==> src/rtl/div_pkg.sv <==
// Shared definitions for the sequential divider: FSM state encoding and the default width.
package div_pkg;

    typedef enum logic [1:0] {
        IDLE = 2'd0,
        BUSY = 2'd1,
        DONE = 2'd2
    } state_t;

    localparam int unsigned DEFAULT_WIDTH = 4;

endpackage

==> src/rtl/div_trial_sub.sv <==
// Combinational (WIDTH+1)-bit trial subtractor for one restoring-division step.
module div_trial_sub
    import div_pkg::*;
#(
    parameter int WIDTH = DEFAULT_WIDTH
) (
    input  logic [WIDTH:0] minuend,
    input  logic [WIDTH:0] subtrahend,
    output logic [WIDTH:0] diff,
    output logic           neg
);

    // The extra top bit of the wide result is the borrow, i.e. the trial went negative.
    always_comb begin
        {neg, diff} = {1'b0, minuend} - {1'b0, subtrahend};
    end

endmodule

==> src/rtl/seq_divider.sv <==
// Restoring sequential divider, one quotient bit per cycle, MSB first.
// Define SEQ_DIVIDER_SIGNED_EN for two's-complement operands (magnitude divide plus sign fix-up).
module seq_divider
    import div_pkg::*;
#(
    parameter int WIDTH = DEFAULT_WIDTH
) (
    input  logic             clk,
    input  logic             rst,
    input  logic             Start,
    input  logic [WIDTH-1:0] Dividend,
    input  logic [WIDTH-1:0] Divisor,
    output logic             Busy,
    output logic             Done,
    output logic [WIDTH-1:0] Quotient,
    output logic [WIDTH-1:0] Remainder,
    output logic             DivByZero
);

    localparam int CW = $clog2(WIDTH);

    state_t           state;
    logic [WIDTH-1:0] quo_sr;
    logic [WIDTH-1:0] dvs_r;
    logic [WIDTH-1:0] rem_r;
    logic [CW-1:0]    step;

    logic [WIDTH:0]   trial_a;
    logic [WIDTH:0]   trial_diff;
    logic             trial_neg;
    logic             unused_diff_msb;
    logic [WIDTH-1:0] q_next;
    logic [WIDTH-1:0] r_next;
    logic [WIDTH-1:0] q_fin;
    logic [WIDTH-1:0] r_fin;
    logic [WIDTH-1:0] dvd_in;
    logic [WIDTH-1:0] dvs_in;

    // The dividend shifts out of quo_sr's top while quotient bits shift in at the bottom.
    assign trial_a = {rem_r, quo_sr[WIDTH-1]};

    div_trial_sub #(.WIDTH(WIDTH)) u_trial (
        .minuend    (trial_a),
        .subtrahend ({1'b0, dvs_r}),
        .diff       (trial_diff),
        .neg        (trial_neg)
    );

    assign unused_diff_msb = trial_diff[WIDTH];
    assign q_next = {quo_sr[WIDTH-2:0], ~trial_neg};
    assign r_next = trial_neg ? trial_a[WIDTH-1:0] : trial_diff[WIDTH-1:0];

`ifdef SEQ_DIVIDER_SIGNED_EN
    logic q_neg;
    logic r_neg;

    assign dvd_in = Dividend[WIDTH-1] ? -Dividend : Dividend;
    assign dvs_in = Divisor[WIDTH-1]  ? -Divisor  : Divisor;
    assign q_fin  = q_neg ? -q_next : q_next;
    assign r_fin  = r_neg ? -r_next : r_next;
`else
    assign dvd_in = Dividend;
    assign dvs_in = Divisor;
    assign q_fin  = q_next;
    assign r_fin  = r_next;
`endif

    always_ff @(posedge clk or posedge rst) begin
        if (rst) begin
            state     <= IDLE;
            Busy      <= 1'b0;
            Done      <= 1'b0;
            Quotient  <= '0;
            Remainder <= '0;
            DivByZero <= 1'b0;
            quo_sr    <= '0;
            dvs_r     <= '0;
            rem_r     <= '0;
            step      <= '0;
`ifdef SEQ_DIVIDER_SIGNED_EN
            q_neg     <= 1'b0;
            r_neg     <= 1'b0;
`endif
        end else begin
            case (state)
                IDLE: begin
                    if (Start) begin
                        if (Divisor == '0) begin
                            state     <= DONE;
                            Done      <= 1'b1;
                            Quotient  <= '1;
                            Remainder <= Dividend;
                            DivByZero <= 1'b1;
                        end else begin
                            state  <= BUSY;
                            Busy   <= 1'b1;
                            quo_sr <= dvd_in;
                            dvs_r  <= dvs_in;
                            rem_r  <= '0;
                            step   <= '0;
`ifdef SEQ_DIVIDER_SIGNED_EN
                            q_neg  <= Dividend[WIDTH-1] ^ Divisor[WIDTH-1];
                            r_neg  <= Dividend[WIDTH-1];
`endif
                        end
                    end
                end
                BUSY: begin
                    quo_sr <= q_next;
                    rem_r  <= r_next;
                    step   <= step + 1'b1;
                    if (step == CW'(WIDTH - 1)) begin
                        state     <= DONE;
                        Busy      <= 1'b0;
                        Done      <= 1'b1;
                        Quotient  <= q_fin;
                        Remainder <= r_fin;
                        DivByZero <= 1'b0;
                    end
                end
                DONE: begin
                    state <= IDLE;
                    Done  <= 1'b0;
                end
                default: begin
                    state <= IDLE;
                    Busy  <= 1'b0;
                    Done  <= 1'b0;
                end
            endcase
        end
    end

endmodule

==> config.mk <==
export PLATFORM = ihp-sg13g2
export DESIGN_NAME = seq_divider
export DESIGN_NICKNAME = d
export VERILOG_FILES = /design/src/rtl/div_pkg.sv /design/src/rtl/div_trial_sub.sv /design/src/rtl/seq_divider.sv
export SDC_FILE = /design/constraint.sdc
export NUM_CORES = 1
export LEC_CHECK = 0
export BUFFER_PORTS_ARGS = -buffer_cell sg13g2_buf_2
export CORE_AREA = 18 18 94 97
export DETAILED_ROUTE_END_ITERATION = 10
export DIE_AREA = 0 0 112 115
export MAX_ROUTING_LAYER = Metal4
export PLACE_DENSITY = 0.75
export SLEW_MARGIN = 5
export SYNTH_ARGS = -nofsm -noshare
export SYNTH_HDL_FRONTEND = slang
export SYNTH_HIERARCHICAL = 1
export SYNTH_SLANG_ARGS = --single-unit
export TNS_END_PERCENT = 5
==> constraint.sdc <==
create_clock -name clk -period 1.16 [get_ports clk]
set_input_delay 0.348 -clock clk [delete_from_list [all_inputs] [get_ports clk]]
set_output_delay 0.348 -clock clk [all_outputs]
set_load 0.02 [all_outputs]
==> flow_summary.ini <==
[route]
first_pass_iters = 4
vias = 1157
wl_metal2_microns = 2871
drtIter0Drc = 62
via_per_inst = 5.785
routed_wl_microns = 4543
ant_nets = 0
wl_per_cell_microns = 22.72
dr_wl_metal4_microns = 63
wl_metal3_microns = 1609
drcViolationCount = 0

[flow_run]
drv_cap = 0

[final_layout]
diodes = 0
post-route-cell-area_sq_mm = 0.003063
drive_gt1_share_pct = 23.50
utilization_pct = 53.76
syn_to_final_growth_pct = 23.94
nets = 212

[clocking]
clk_pin_slew_ps = 40
cts_tree = done
clk_path_buf_depth = 2
numCtsBuffers = 5
clkLatencyLatePin_ps = 200
hold_buffers = 0
cts.sinks = 27
ctsHtreeMaxLevel = 2
root_buffer = buf_4

[timing]
slew_headroom_pct = 92.05
rsz0062_at_grt = yes
finalCritPeriodShare_pct = 102.6
skew_ps = 3.033
worstMarginPinSlew_ps = 199.2
hold_viol = 0
tns_ps = -107.2
drv_fanout = 0
fmax_ghz = 0.8401
finalSetupViolations = 4
drv_slew = 0
timing.final.ws_setup_ps = -30.36
finalWorstPathRequiredPeriod_ps = 1190

[floorplan]
die_w_microns = 112
initial_core_util_pct = 43.38
io_pins = 22
num_rows = 20
nWellTaps = 0
die-area_sq_mm = 0.01288
core_sq_mm = 0.005697
die_y_microns = 115

[power]
pwr_density_cell_mw_per_mm2 = 1357
ir_drop_mv = 8.931
leakage_nw = 181.9

[worst_setup_path]
crit_required_ps = 1250
critPathKind = reg2reg
path_max_fanout = 5
critPathArrivalTime_ps = 1280
crit_path_end_kind = flop
crit_path_start_kind = flop

[placed_design]
dp_hpwl_microns = 3682
preCtsSetupSlack_ps = -84.44
placed_area_sq_mm = 0.002923
gp_congestion = 0.5731
numPortBuffers = 21

[hold_path]
min_path_type = reg2reg

[yosys]
syn_inst = 137
syn-cell-area_sq_mm = 0.002471
syn_avg_cell_area_sq_um = 18.04
yosysWarnings = 4

[global_route]
grt_pass1_wl_microns = 7495
overflow = 0
grt_start_max_net_pins = 9
grt_pass1_vias = 1200
grt_usage_pct = 7.476
antenna_found_initial = 0

[outcome]
status = finished, violations left
violations = negative setup slack
## sequential cells by signal, summed over array words and instances, names as in the netlist
register   count
Busy           1
step           2
dvs_r          4
DivByZero      1
Remainder      4
Done           1
state          2
quo_sr         4
Quotient       4
rem_r          4
## worst max-delay path: stages, from the launching register on
cell and delay [ps]:
dfrbpq_1 180, nand2b_2 110, a21oi_2 90, a21oi_2 80
a21oi_2 70, a21o_2 160, mux2_1 190, nand2_2 40
o21ai_1 50, mux2_1 120
## layer usage
metal / vias up / share of wire [%] / track usage [%]
Metal4: 0 / 1.4 / 0
Metal3: 24 / 35 / 6.347
Metal5: - / 0 / -
Metal1: 622 / - / -
Metal2: 511 / 63 / 16.50
## stage by stage
step | power [mW] | hold WS (ps) | instances
floorplan | 3.116 | 271.3 | 138
global route | 4.410 | 311.5 | 200
finish | 4.157 | 300.9 | 200
CTS | 4.157 | 301.7 | 199
global placement | 3.663 | 282.3 | 188
detailed placement | 3.732 | 289.0 | 188
## timing repair
item	in CTS	in global routing
pin swaps	6	2
endpoints found under the hold margin	0	0
gates resized for setup	5	1
setup buffers	5	1
endpoints found under the setup margin	4	8
## path summary, 6_finish.rpt
check / startpoint / endpoint / slack (ps) / cells after the start
worst max register to register: quo_sr[3]$_DFFE_PP0P_ / Remainder[0]$_DFFE_PP0P_ / -30 / 9
worst min-delay path: quo_sr[2]$_DFFE_PP0P_ / quo_sr[2]$_DFFE_PP0P_ / 300 / 2
worst min register to register: quo_sr[2]$_DFFE_PP0P_ / quo_sr[2]$_DFFE_PP0P_ / 300 / 2
worst max-delay path: quo_sr[3]$_DFFE_PP0P_ / Remainder[0]$_DFFE_PP0P_ / -30 / 9
min in group asynchronous: rst / step[0]$_DFFE_PP0P_ / 480 / 2
max in group asynchronous: rst / Remainder[2]$_DFFE_PP0P_ / 410 / 3
## power breakdown
group | switching [mW] | internal [mW] | total (mW)
clock network | 0.185 | 0.162 | 0.347
logic | 0.865 | 0.889 | 1.75
registers | 0.184 | 1.87 | 2.06
## cell usage in the layout, fill, tap and decap left out
cell type	instances
nand3_1	1
buf_4	6
a221oi_1	1
buf_2	22
or4_1	1
inv_1	12
nand2_2	4
nor3_1	1
a22oi_1	5
a21o_1	2
nor2_1	3
buf_8	2
o21ai_1	19
dfrbpq_2	2
nor2b_2	1
nand2b_2	2
nand2b_1	6
a21oi_1	6
nand3b_1	1
tielo	2
mux2_2	1
nand2_1	9
xor2_1	2
a21oi_2	4
nor2b_1	4
dfrbpq_1	25
nor4_1	1
buf_1	36
a21o_2	1
nor2_2	1
mux2_1	11
or2_1	1
xnor2_1	4
nor4_2	1
## area by class of cell
class	instances	area [sq um]
Timing Repair Buffer	61	522.5
Clock buffer	5	72.58
Fill cell	325	2635
Clock inverter	1	5.443
Multi-Input combinational cell	93	1061
Inverter	11	59.88
Tie cell	2	14.52
Sequential cell	27	1326
Power figures use the tool's default switching activity.
